===== config.mk =====
export PLATFORM = ihp-sg13g2
export DESIGN_NAME = uart_tx_arbiter
export DESIGN_NICKNAME = d
export VERILOG_FILES = /design/src/rtl/uart_tx_arbiter_pkg.sv /design/src/rtl/uart_tx_arbiter_rr_pick.sv /design/src/rtl/uart_tx_arbiter.sv
export SDC_FILE = /design/constraint.sdc
export NUM_CORES = 1
export LEC_CHECK = 0
export BUFFER_PORTS_ARGS = -buffer_cell sg13g2_buf_4
export CORE_AREA = 24 24 101 104
export DETAILED_ROUTE_END_ITERATION = 6
export DIE_AREA = 0 0 125 128
export GPL_TIMING_DRIVEN = 0
export PLACE_DENSITY = 0.67
export SLEW_MARGIN = 0
export SYNTH_ARGS = -nofsm -noshare
export SYNTH_HDL_FRONTEND = slang
export SYNTH_HIERARCHICAL = 1
export SYNTH_SLANG_ARGS = --single-unit

===== constraint.sdc =====
create_clock -name PCLK -period 2 [get_ports PCLK]
set_input_delay 0.2 -clock PCLK [delete_from_list [all_inputs] [get_ports PCLK]]
set_output_delay 0.2 -clock PCLK [all_outputs]
set_load 0.005 [all_outputs]

===== src/rtl/uart_tx_arbiter_pkg.sv =====
// Shared definitions for the UART transmit arbiter.
//   arb_state_t   : arbiter FSM state encoding
//   BITWIDTH_DEF  : default byte width (matches the UART data width)
//   MAXBURST_DEF  : default maximum number of bytes per grant
//   BURST_CNT_W   : width of the per-grant burst counter
package uart_tx_arbiter_pkg;

  typedef enum logic {
    ST_IDLE = 1'b0,
    ST_OWN  = 1'b1
  } arb_state_t;

  localparam int BITWIDTH_DEF = 8;
  localparam int MAXBURST_DEF = 4;
  localparam int BURST_CNT_W  = 4;

endpackage


===== src/rtl/uart_tx_arbiter_rr_pick.sv =====
// Combinational round-robin selector: returns a one-hot vector marking the
// first set bit of req strictly after position ptr, wrapping modulo N.
//   req : request vector
//   ptr : index of the most recent owner (search starts at ptr+1)
//   gnt : one-hot selection, all-zero when req is empty
module rr_pick #(
  parameter int N  = 4,
  parameter int PW = $clog2(N)
) (
  input  logic [N-1:0]  req,
  input  logic [PW-1:0] ptr,
  output logic [N-1:0]  gnt
);

  logic found;

  always_comb begin
    gnt   = '0;
    found = 1'b0;
    // k = N wraps back to ptr itself, so the last owner is considered last.
    for (int k = 1; k <= N; k++) begin
      if (!found && req[(int'(ptr) + k) % N]) begin
        gnt[(int'(ptr) + k) % N] = 1'b1;
        found                    = 1'b1;
      end
    end
  end

endmodule


===== src/rtl/uart_tx_arbiter.sv =====
// Round-robin arbiter feeding byte requesters into a single UART TX FIFO.
// A requester holds the UART for up to MAXBURST bytes or until its message
// ends; every grant is followed by one idle arbitration cycle.
//
//   state    | meaning
//   ---------+-----------------------------------------------------------
//   ST_IDLE  | no owner; pick next eligible requester after ptr
//   ST_OWN   | grant held; owner's bytes pass straight through to UART
//
// Ports:
//   PCLK, PRESETN : clock, asynchronous active-low reset
//   req_valid     : requester i offers a byte
//   req_data      : byte of requester i in [i*BITWIDTH +: BITWIDTH]
//   req_last      : offered byte ends requester i's message
//   req_enable    : requester i may be granted
//   req_ready     : byte of requester i accepted this cycle
//   tx_full       : UART TX FIFO full
//   wr_uart       : write strobe to the UART TX FIFO
//   w_data        : byte written to the UART (0 when not writing)
//   grant         : one-hot current owner, zero when idle
//   busy          : a grant is active
module uart_tx_arbiter
  import uart_tx_arbiter_pkg::*;
#(
  parameter int NREQ     = 4,
  parameter int BITWIDTH = BITWIDTH_DEF,
  parameter int MAXBURST = MAXBURST_DEF
) (
  input  logic                     PCLK,
  input  logic                     PRESETN,
  input  logic [NREQ-1:0]          req_valid,
  input  logic [NREQ*BITWIDTH-1:0] req_data,
  input  logic [NREQ-1:0]          req_last,
  output logic [NREQ-1:0]          req_ready,
  input  logic [NREQ-1:0]          req_enable,
  input  logic                     tx_full,
  output logic                     wr_uart,
  output logic [BITWIDTH-1:0]      w_data,
  output logic [NREQ-1:0]          grant,
  output logic                     busy
);

  localparam int PW = $clog2(NREQ);

  arb_state_t             state;
  logic [PW-1:0]          ptr;
  logic [BURST_CNT_W-1:0] burst_cnt;

  logic [NREQ-1:0]        cand;
  logic [NREQ-1:0]        pick;
  logic [PW-1:0]          owner_idx;
  logic [BITWIDTH-1:0]    owner_data;
  logic                   owner_valid;
  logic                   owner_enable;
  logic                   owner_last;
  logic                   accept;
  logic                   burst_end;
  logic                   release_own;

  assign cand = req_valid & req_enable;

  rr_pick #(
    .N  (NREQ),
    .PW (PW)
  ) u_rr_pick (
    .req (cand),
    .ptr (ptr),
    .gnt (pick)
  );

  // Owner mux driven by the registered one-hot grant; all-zero when idle.
  always_comb begin
    owner_idx    = '0;
    owner_data   = '0;
    owner_valid  = 1'b0;
    owner_enable = 1'b0;
    owner_last   = 1'b0;
    for (int i = 0; i < NREQ; i++) begin
      if (grant[i]) begin
        owner_idx    = PW'(i);
        owner_data   = req_data[i*BITWIDTH +: BITWIDTH];
        owner_valid  = req_valid[i];
        owner_enable = req_enable[i];
        owner_last   = req_last[i];
      end
    end
  end

  // Pass-through handshake: zero-latency, gated by state so reset and the
  // idle bubble suppress all writes.
  assign accept      = (state == ST_OWN) && owner_valid && owner_enable && !tx_full;
  assign req_ready   = accept ? grant : '0;
  assign wr_uart     = accept;
  assign w_data      = accept ? owner_data : '0;

  assign burst_end   = ((burst_cnt + 4'd1) == BURST_CNT_W'(MAXBURST));
  assign release_own = (accept && (owner_last || burst_end)) || !owner_valid || !owner_enable;

  always_ff @(posedge PCLK or negedge PRESETN) begin
    if (!PRESETN) begin
      state     <= ST_IDLE;
      grant     <= '0;
      busy      <= 1'b0;
      burst_cnt <= '0;
      ptr       <= PW'(NREQ - 1);
    end else begin
      case (state)
        ST_IDLE: begin
          if (|cand) begin
            state     <= ST_OWN;
            grant     <= pick;
            busy      <= 1'b1;
            burst_cnt <= '0;
          end
        end
        ST_OWN: begin
          if (accept) begin
            burst_cnt <= burst_cnt + 4'd1;
          end
          if (release_own) begin
            state <= ST_IDLE;
            grant <= '0;
            busy  <= 1'b0;
            ptr   <= owner_idx;
          end
        end
      endcase
    end
  end

endmodule


==> summary.txt, run 1 <==
Status
  • Outcome: complete, no violations

Placed design
  • Post-Place Setup Slack: roughly 0.3 ns
  • RePlAce Congestion: 0.603
  • IO Port Bufs: 64
  • DPL Wire Length: 5310 µm

Routing
  • DRC: 0
  • TritonRoute pass-1 iters: 4
  • Vias/cell: 5.63
  • Metal3 wire len: 3320 µm
  • WL/cell: around 26 µm
  • Vias post-DR: 1,305
  • Initial DRC Count: 48
  • Metal4 WL: 11 µm
  • WL Metal2: 2780 µm
  • Routed WL: 6110 µm
  • DRT antenna net count: 0

Logic synthesis
  • Post-synthesis mux area share: 7.33%
  • Yosys reg bits: 12
  • Share of the synthesized area in the top cell type: 29.7%
  • Main area contributors after synthesis: dfrbpq_1, a22oi_1, mux2_1
  • Cell taking the most area after synthesis: dfrbpq_1
  • Largest family of logic cells by synthesized area: simple AND/OR/NAND/NOR gates
  • Seq/Total Area, Yosys: 29.7%
  • Ys Warns: 4
  • Mean post-synth cell area: 12.6 µm²
  • Synth Instances: 157
  • Post-synthesis cell type count: 27
  • Simple-gate share of the synthesized area: 28.6%
  • Post-synthesis xor/xnor area fraction: less than 1%
  • Compound-gate portion of the synthesized area: 24.7%
  • Syn_nets: 204
  • Cell area after synthesis: between 1500 and 2000 µm²

Setup path
  • Reg2Reg Capture Point: ptr[1]
  • Class of the most critical setup path: reg2out
  • CP Capture Type: output port
  • Reg2Reg Launch Point: grant[0]
  • Count of cells along the worst register-to-register path: 7
  • R2R Setup Slk: 0.56 ns
  • CP Max Fanout: 8
  • CP Launch Type: flip-flop
  • Crit path arrival time: 1.63 ns
  • Worst EP required: about 1.8 ns

Die
  • Die area: 16,000 µm²
  • Total core area: 5810 µm²
  • Die W: 125 µm
  • FP Rows: 20
  • Well tap count: 0
  • Die Ht: 128 µm
  • Starting density of the core: 34.1%
  • Io pins: 65

GRT
  • Gr usage total: roughly 5.2%
  • Vias in the first global route: 1,348
  • First-pass GRT wire length: 9230 µm
  • Initial antenna violation count: 0
  • Grt total ovfl: 0
  • Largest net degree at the start of global routing: 9

Layout
  • NumNets Final: 281
  • Area Overhead vs Synth: 52.2%
  • Share of cells above drive strength 1: approximately a third
  • Diodes inserted: 0

Min path
  • Hold Path Class: reg2reg
  • Hold Path Depth: 2
  • Hold EP: busy
  • Hold Startpoint: busy

Clock tree
  • Total CTS buffers: 3
  • Worst skew pair latency: about 0.17 ns
  • Clk sinks: 12
  • Root buffer cell: buf_4
  • CTS Buffer Depth: 2
  • CTS tree: built
  • H-tree lvl count: 1
  • Post-CTS Hold Fix Bufs: 0
  • Reg clk slew, reported paths: ~0.04 ns

Power and ir drop
  • Power Dens Cells: ~280 nW/µm²
  • Total internal power: 0.606 mW
  • Flop pwr share: 49.6%
  • Sw power: 0.232 mW
  • Clock Power Share: between 10% and 20%
  • LEAKAGE: between 150 and 200 nW
  • Worst IR Drop VDD: 3.59 mV
  • Sw Ratio: 27.7%
  • Logic pwr share: 38.0%
  • Design Power: 0.838 mW

STA
  • Max-fanout violation count: 0
  • Slew margin rel.: 88.2%
  • Crit path time final: around 1.8 ns
  • Final worst slack: around 0.17 ns
  • Slew Viols, Final: 0
  • Fmax: 546 MHz
  • Final hold slack: 0.286 ns
  • Final period util: 91.6%
  • Final setup fails: 0
  • Final hold violations: 0
  • Worst Skew: 0.000879 ns
  • Setup TNS: 0 ns
  • Least-Margin Pin Slew: 0.296 ns
  • Unrepaired setup endpoints after global routing: false

Job
  • Max_cap viols: 0
-- how the worst max path moves through the flow --
stage	cells after the start	start	end	slack (ns)
4_1_cts	10	grant[2]	w_data[0]	0.11
3_3_place_gp	8	grant[2]	req_ready[2]	0.67
6_report	10	grant[0]	w_data[0]	0.17
3_5_place_dp	10	grant[2]	w_data[0]	0.31
5_1_grt	10	grant[0]	w_data[3]	0.004
2_1_floorplan	7	grant[2]	req_ready[0]	0.92
-- repair_timing --
item	4_1_cts	5_1_grt
setup endpoints to repair	0	8
setup buffers	0	0
gates resized for setup	0	2
hold endpoints to repair	0	0
-- worst max-delay path, cell delays in order (launching register included) --
cell and delay, ns:
dfrbpq_1 0.23, nor2b_2 0.14, and2_1 0.12, buf_8 0.08, buf_1 0.17, a221oi_1 0.15
buf_4 0.13, buf_8 0.08, buf_1 0.14, a21oi_1 0.11, buf_4 0.12
-- cell type report --
| class | count | area, µm² |
|---|---|---|
| fillers | 363 | 2790 |
| flip-flops and latches | 12 | 591 |
| multi-input cells | 123 | 1220 |
| clock buffers | 3 | 43.5 |
| inverters | 14 | 76.2 |
| repair buffers | 72 | 987 |
| plain buffers | 8 | 99.8 |
-- power by group through the flow --
stage	clock network, mW	registers (mW)	logic, mW
finish	0.104	0.415	0.318
global route	0.115	0.419	0.355
CTS	0.106	0.414	0.320
detailed placement	0	0.418	0.318
global placement	0	0.417	0.308
floorplan	0	0.408	0.189
-- sequential cells by signal, indices dropped and copies added (netlist names) --
signal,count
burst_cnt,4
state,1
grant,4
busy,1
ptr,2
-- routing by layer --
| metal | track usage, % | vias up | share of wire [%] |
|---|---|---|---|
| Metal5 | 0 | - | 0 |
| Metal2 | 11.3 | 591 | 46 |
| Metal1 | - | 708 | - |
| Metal3 | 9.62 | 6 | 54 |
| Metal4 | 0 | 0 | 0.18 |
-- placed cells by master (no fill, tap or decap), types with 3 or more instances in the layout --
cell	synthesis	routed
nor2_1	12	12
inv_1	14	14
buf_1	4	12
or2_1	10	10
buf_4	1	68
and2_1	6	6
o21ai_1	16	16
dfrbpq_1	12	10
a22oi_1	16	16
a21oi_1	14	14
nand2b_1	5	5
nand2_1	17	17
mux2_1	8	8
nand3_1	3	3
nand4_1	3	3
-- synthesized netlist by cell type --
cell type,instances
nand2b_1,5
nor3_1,2
and3_1,1
nor3_2,1
xnor2_1,1
nand4_1,3
nor2b_1,1
and2_1,6
inv_1,14
a21oi_2,1
o21ai_1,16
nand3_1,3
nand2_1,17
a221oi_1,2
or2_1,10
nor2b_2,1
buf_2,1
dfrbpq_1,12
mux2_1,8
or3_1,2
a21oi_1,14
nor2_2,1
nor2_1,12
buf_8,2
buf_1,4
buf_4,1
a22oi_1,16
-- logic make-up after synthesis --
family | count (synthesis)
buf+inv | 22
mux | 8
flops | 12
compound gates | 49
simple gates | 65
xor+xnor | 1
-- through the flow --
step,cell area [µm²],instances,util (%)
3_5_place_dp,2970,229,51.1
5_1_grt,3010,232,51.9
2_1_floorplan,1980,157,-
3_3_place_gp,2910,221,50.1
6_report,3010,232,51.9
4_1_cts,3010,232,51.8
Power figures use the tool's default switching activity.
==> inputs of run 2 (changes only) <==
BUFFER_PORTS_ARGS = -buffer_cell sg13g2_buf_2   (was -buffer_cell sg13g2_buf_4)
CAP_MARGIN = 0   (was default)
==> run 2 against run 1 <==
Cell area decreased by 12%; clock power about the same; clock skew increased by 0.0030 ns; routed wire length decreased by 0.20%.
==> summary.txt, run 2 (synthesized netlist as in run 1, its figures left out) <==
GRT
  • Gr usage total: 5.17% (was 5.18%)
  • Largest net degree at the start of global routing: 9 (unchanged)
  • First-pass GRT wire length: 9100 µm (was 9230 µm)
  • Vias in the first global route: 1,351 (was 1,348)
  • Grt total ovfl: 0 (unchanged)
  • Initial antenna violation count: 0 (unchanged)

Die
  • Starting density of the core: 34.1% (unchanged)
  • Die W: 125 µm (unchanged)
  • FP Rows: 20 (unchanged)
  • Io pins: 65 (unchanged)
  • Total core area: 5810 µm² (unchanged)
  • Die Ht: 128 µm (unchanged)
  • Well tap count: 0 (unchanged)
  • Die area: 16,000 µm² (unchanged)

Setup path
  • CP Capture Type: output port (unchanged)
  • CP Max Fanout: 8 (unchanged)
  • CP Launch Type: flip-flop (unchanged)
  • Worst path slowest cell: dfrbpq_1 (unchanged)
  • Class of the most critical setup path: reg2out (unchanged)
  • Crit path cell chain: nor2_2, and2_1, buf_8, buf_1, a221oi_1, buf_4, buf_8, buf_1, a21oi_1, buf_2 (was nor2b_2, and2_1, buf_8, buf_1, a221oi_1, buf_4, buf_8, buf_1, a21oi_1, buf_4)
  • Worst EP required: 1.80 ns (about the same)
  • Crit path arrival time: 1.63 ns (about the same)
  • Peak per-stage delay on the critical path: 0.27 ns (was 0.23 ns)

Clock tree
  • Total CTS buffers: 3 (unchanged)
  • H-tree lvl count: 1 (unchanged)
  • Clk sinks: 12 (unchanged)
  • Post-CTS Hold Fix Bufs: 0 (unchanged)
  • Reg clk slew, reported paths: 0.04 ns (about the same)
  • CTS tree: built (unchanged)
  • Worst skew pair latency: 0.17 ns (about the same)
  • # resized after CTS: 0 (unchanged)
  • Root buffer cell: buf_4 (unchanged)
  • CTS Buffer Depth: 2 (unchanged)
  • Post-CTS setup buffers: 0 (unchanged)

Routing
  • DRC: 0 (unchanged)
  • TritonRoute pass-1 iters: 4 (unchanged)
  • Vias/cell: 5.76 (was 5.63)
  • WL/cell: 26.3 µm (about the same)
  • Initial DRC Count: 109 (was 48)
  • Vias post-DR: 1,337 (was 1,305)
  • DRT antenna net count: 0 (unchanged)
  • Routed WL: 6100 µm (was 6110 µm)

Layout
  • Share of cells above drive strength 1: 32.3% (was 33.2%)
  • Area Overhead vs Synth: 34.5% (was 52.2%)
  • Leading cell types in the layout, fill and taps excluded: buf_2, nand2_1, o21ai_1, a22oi_1 (was buf_4, nand2_1, o21ai_1, a22oi_1)
  • Top flop regs: burst_cnt x4, grant x4, ptr x2 (unchanged)
  • Diodes inserted: 0 (unchanged)
  • Commonest non-fill, non-tap cell in the layout: buf_2 (was buf_4)
  • NumNets Final: 281 (unchanged)

STA
  • Final period util: 91.7% (was 91.6%)
  • Worst Skew: 0.00391 ns (was 0.000879 ns)
  • Slew margin rel.: 88.4% (was 88.2%)
  • Max-fanout violation count: 0 (unchanged)
  • Final setup fails: 0 (unchanged)
  • Crit path time final: 1.83 ns (about the same)
  • Setup TNS: 0 ns (unchanged)
  • Unrepaired setup endpoints after global routing: false (unchanged)
  • Final hold violations: 0 (unchanged)
  • Fmax: 545 MHz (was 546 MHz)
  • Slew Viols, Final: 0 (unchanged)
  • Least-Margin Pin Slew: 0.290 ns (was 0.296 ns)

Min path
  • Hold Path Class: reg2reg (unchanged)

Placed design
  • IO Port Bufs: 64 (unchanged)
  • RePlAce Congestion: 0.614 (was 0.603)
  • DPL Wire Length: 5250 µm (was 5310 µm)

Power and ir drop
  • Design Power: 0.809 mW (was 0.838 mW)
  • Worst IR Drop VDD: 2.82 mV (was 3.59 mV)
  • LEAKAGE: 207 nW (was 195 nW)
  • Power Dens Cells: 304 nW/µm² (was 278 nW/µm²)

Job
  • Max_cap viols: 0 (unchanged)

Status
  • Outcome: complete, no violations (unchanged)
run 2: cell types whose count changed in the layout (fill, tap and decap cells not counted):
cell | before | now
buf_2 | 1 | 65
buf_4 | 68 | 4
dfrbpq_1 | 10 | 12
dfrbpq_2 | 2 | 0
run 2: path summary, 6_finish.rpt:
kind / from / cells after the start / slack, ns / to
max: grant[2] / 10 / 0.17 / w_data[2]
min: busy / 2 / 0.28 / busy
max reg2reg: grant[2] / 7 / 0.57 / ptr[0]
min reg2reg: busy / 2 / 0.28 / busy
max in group asynchronous: PRESETN / 2 / 1.51 / ptr[1]
min in group asynchronous: PRESETN / 2 / 0.35 / burst_cnt[3]
run 2: worst max-delay path, delay by kind of cell (launching register included):
kind / cells / cell delay, ns
AOI/OAI and AO/OA: 2 / 0.29
buffers and inverters: 6 / 0.72
DFF: 1 / 0.27
and+or+nand+nor: 2 / 0.18
run 2: area by class of cell:
cell class / instances / area (µm²)
Fill cell: 383 / 3140
Multi-Input combinational cell: 123 / 1220
Timing Repair Buffer: 72 / 639
Sequential cell: 12 / 588
Buffer: 8 / 99.8
Inverter: 14 / 76.2
Clock buffer: 3 / 43.5
run 2: stage by stage:
step | utilization [%] | instance area [µm²] | setup slack, ns | hold WS, ns | cells
2_1_floorplan | - | 1980 | 0.919 | 0.269 | 157
3_3_place_gp | 44.1 | 2560 | 0.685 | 0.273 | 221
3_5_place_dp | 45.1 | 2620 | 0.355 | 0.275 | 229
4_1_cts | 45.8 | 2660 | 0.156 | 0.286 | 232
5_1_grt | 45.8 | 2660 | 0.00254 | 0.300 | 232
6_report | 45.8 | 2660 | 0.165 | 0.282 | 232
run 2: per-layer routing:
layer / up-vias / wire [µm] / global-route usage, % / share of wire, %
Metal5: - / 0 / 0 / 0
Metal4: 0 / 38 / 0 / 0.62
Metal3: 10 / 3360 / 9.66 / 55
Metal2: 619 / 2710 / 11.2 / 44
Metal1: 708 / - / - / -
run 2: power breakdown:
group / total [mW] / switching (mW) / internal, mW
Combinational: 0.292 / 0.156 / 0.136
Clock: 0.106 / 0.0506 / 0.0552
Sequential: 0.411 / 0.0268 / 0.384
==> inputs of run 3 (changes only) <==
CORE_AREA = 24 24 98 101   (was 24 24 101 104)
DIE_AREA = 0 0 122 125   (was 0 0 125 128)
PLACE_DENSITY = 0.68   (was 0.67)
SYNTH_HIERARCHICAL = default   (was 1)
==> run 3 against run 2 <==
Global-route usage down 0.16 points; highest routed layer unchanged; via count shrank 4.2%; critical endpoint is now w_data[6]; largest cell class unchanged; fmax is 8.3% higher; hold slack better by 0.025 ns; critical path type unchanged.
==> summary.txt, run 3 <==
Status
  • Outcome: complete, no violations (unchanged)

Power and ir drop
  • Total internal power: 0.623 mW (was 0.575 mW)
  • Worst IR Drop VDD: 2.06 mV (was 2.82 mV)
  • Sw Ratio: 31.3% (was 28.8%)
  • LEAKAGE: 181 nW (was 207 nW)
  • Flop pwr share: 48.5% (was 50.8%)
  • Logic pwr share: 39.8% (was 36.1%)
  • Power Dens Cells: 357 nW/µm² (was 304 nW/µm²)
  • Sw power: 0.284 mW (was 0.233 mW)
  • Design Power: 0.907 mW (was 0.809 mW)
  • Clock Power Share: 11.7% (was 13.1%)

Die
  • Die area: 15,300 µm² (was 16,000 µm²)
  • Starting density of the core: 34.8% (was 34.1%)
  • Die Ht: 125 µm (was 128 µm)
  • Io pins: 65 (unchanged)
  • Die W: 122 µm (was 125 µm)
  • Well tap count: 0 (unchanged)
  • FP Rows: 19 (was 20)
  • Total core area: 5310 µm² (was 5810 µm²)

GRT
  • Grt total ovfl: 0 (unchanged)
  • Largest net degree at the start of global routing: 9 (unchanged)
  • First-pass GRT wire length: 8560 µm (was 9100 µm)
  • Initial antenna violation count: 0 (unchanged)
  • Gr usage total: 5.02% (was 5.17%)
  • Vias in the first global route: 1,329 (was 1,351)

Setup path
  • Reg2Reg Capture Point: ptr[1] (was ptr[0])
  • R2R Setup Slk: 0.49 ns (was 0.57 ns)
  • CP Launch Type: flip-flop (unchanged)
  • Class of the most critical setup path: reg2out (unchanged)
  • Reg2Reg Launch Point: grant[1] (was grant[2])
  • Count of cells along the worst register-to-register path: 7 (unchanged)
  • Crit path to: w_data[6] (was w_data[2])
  • Worst EP required: 1.80 ns (about the same)
  • Crit path arrival time: 1.49 ns (was 1.63 ns)
  • CP Capture Type: output port (unchanged)
  • CP Max Fanout: 8 (unchanged)
  • Critical path origin: grant[1] (was grant[2])

Layout
  • Commonest non-fill, non-tap cell in the layout: buf_2 (unchanged)
  • Post-layout util: 47.9% (was 45.8%)
  • Area Overhead vs Synth: 37.8% (was 34.5%)
  • Leading cell types in the layout, fill and taps excluded: buf_2, a22oi_1, buf_1 (was buf_2, nand2_1, o21ai_1, a22oi_1)
  • Top flop regs: burst_cnt x4, grant x4, ptr x2 (unchanged)
  • Diodes inserted: 0 (unchanged)
  • NumNets Final: 269 (was 281)
  • Share of cells above drive strength 1: 31.8% (was 32.3%)

STA
  • Slew Viols, Final: 0 (unchanged)
  • Final hold violations: 0 (unchanged)
  • Max-fanout violation count: 0 (unchanged)
  • Slew margin rel.: 88.6% (was 88.4%)
  • Least-Margin Pin Slew: 0.287 ns (was 0.290 ns)
  • Setup TNS: 0 ns (unchanged)
  • Unrepaired setup endpoints after global routing: false (unchanged)
  • Worst Skew: 0.00346 ns (was 0.00391 ns)
  • Final worst slack: 0.305 ns (was 0.165 ns)
  • Crit path time final: 1.69 ns (was 1.83 ns)
  • Final period util: 84.7% (was 91.7%)
  • Final setup fails: 0 (unchanged)
  • Fmax: 590 MHz (was 545 MHz)

Min path
  • Hold Path Class: reg2reg (unchanged)

Logic synthesis
  • Cell area after synthesis: 1850 µm² (was 1980 µm²)
  • Most frequent cell after synthesis: a22oi_1 (was nand2_1)
  • Share of the synthesized area in the top cell type: 31.9% (was 29.7%)
  • Top_reg_cell synth: dfrbpq_1 (unchanged)
  • Yosys reg bits: 12 (unchanged)
  • Main area contributors after synthesis: dfrbpq_1, a22oi_1, a21oi_1 (was dfrbpq_1, a22oi_1, mux2_1)
  • Cell taking the most area after synthesis: dfrbpq_1 (unchanged)
  • Post-synth top cells: a22oi_1, a21oi_1, o21ai_1 (was nand2_1, a22oi_1, o21ai_1)
  • Syn_nets: 190 (was 204)
  • Post-synthesis cell type count: 24 (was 27)
  • Seq/Total Area, Yosys: 31.9% (was 29.7%)
  • Ys Warns: 1 (was 4)
  • Synth Instances: 143 (was 157)
  • Mean post-synth cell area: 12.9 µm² (was 12.6 µm²)

Clock tree
  • H-tree lvl count: 1 (unchanged)
  • Total CTS buffers: 3 (unchanged)
  • Clk sinks: 12 (unchanged)
  • # resized after CTS: 0 (unchanged)
  • Reg clk slew, reported paths: 0.05 ns (was 0.04 ns)
  • Post-CTS setup buffers: 0 (unchanged)
  • Worst skew pair latency: 0.17 ns (about the same)
  • Root buffer cell: buf_4 (unchanged)
  • CTS Buffer Depth: 2 (unchanged)
  • Post-CTS Hold Fix Bufs: 0 (unchanged)
  • CTS tree: built (unchanged)

Routing
  • Vias post-DR: 1,281 (was 1,337)
  • DRT antenna net count: 0 (unchanged)
  • WL/cell: 26.3 µm (about the same)
  • Routed WL: 5790 µm (was 6100 µm)
  • Initial DRC Count: 76 (was 109)
  • DRC: 0 (unchanged)
  • TritonRoute pass-1 iters: 4 (unchanged)
  • Vias/cell: 5.82 (was 5.76)

Placed design
  • IO Port Bufs: 64 (unchanged)
  • Post-Place Setup Slack: 0.487 ns (was 0.355 ns)
  • RePlAce Congestion: 0.588 (was 0.614)
  • DPL Wire Length: 5040 µm (was 5250 µm)

Job
  • Max_cap viols: 0 (unchanged)
## run 3: cell types whose count changed in the layout (fill, tap and decap cells not counted), moves of 4 or more
cell,change
inv_1,-5
a22oi_1,+4
nand2_1,-8
nor2b_1,+4
mux2_1,-6
nand3_1,+6
buf_1,+5
## run 3: stage by stage
stage	cell area, µm²	cells	hold slack [ns]
4_1_cts	2540	220	0.314
3_3_place_gp	2430	207	0.296
3_5_place_dp	2500	217	0.290
2_1_floorplan	1850	143	0.285
5_1_grt	2540	220	0.346
6_report	2540	220	0.306
## run 3: cells by family (layout without fill, tap and decap cells)
logic type      after synthesis  count (layout)  synth area share [%]
flops                        12              12                  31.9
compound gates               55              55                  30.6
buf+inv                      18              95                  7.97
simple gates                 56              56                  27.6
mux                           2               2                  1.97
## run 3: area by class of cell
type	instances	area, µm²
Inverter	9	49.0
Fill cell	358	2770
Timing Repair Buffer	74	653
Clock buffer	3	43.5
Sequential cell	12	588
Buffer	9	98.0
Multi-Input combinational cell	113	1110
## run 3: how the worst min path moves through the flow
stage,startpoint,to,depth (start not counted)
6_report,busy,busy,2
5_1_grt,PRESETN,busy,2
4_1_cts,busy,busy,2
3_5_place_dp,busy,busy,2
3_3_place_gp,busy,busy,2
2_1_floorplan,busy,busy,2
## run 3: worst max-delay path, cell delays in order, from the launching register on
cell	delay (ns)
dfrbpq_1	0.24
and3_1	0.12
a221oi_1	0.28
a21o_1	0.17
buf_1	0.08
buf_1	0.09
buf_1	0.17
a21oi_1	0.07
buf_2	0.10
## run 3: per-layer routing
metal	track usage [%]	wire, µm	part of all wire [%]	up-vias
Metal2	11.6	2730	47	584
Metal3	8.75	3020	52	10
Metal1	-	-	-	687
Metal5	0	0	0	-
Metal4	0	40	0.69	0
## run 3: power by group through the flow
stage	clock, mW	combinational, mW	sequential [mW]
finish	0.106	0.361	0.440
global route	0.115	0.406	0.447
floorplan	0	0.228	0.435
global placement	0	0.345	0.444
detailed placement	0	0.362	0.444
CTS	0.108	0.364	0.440
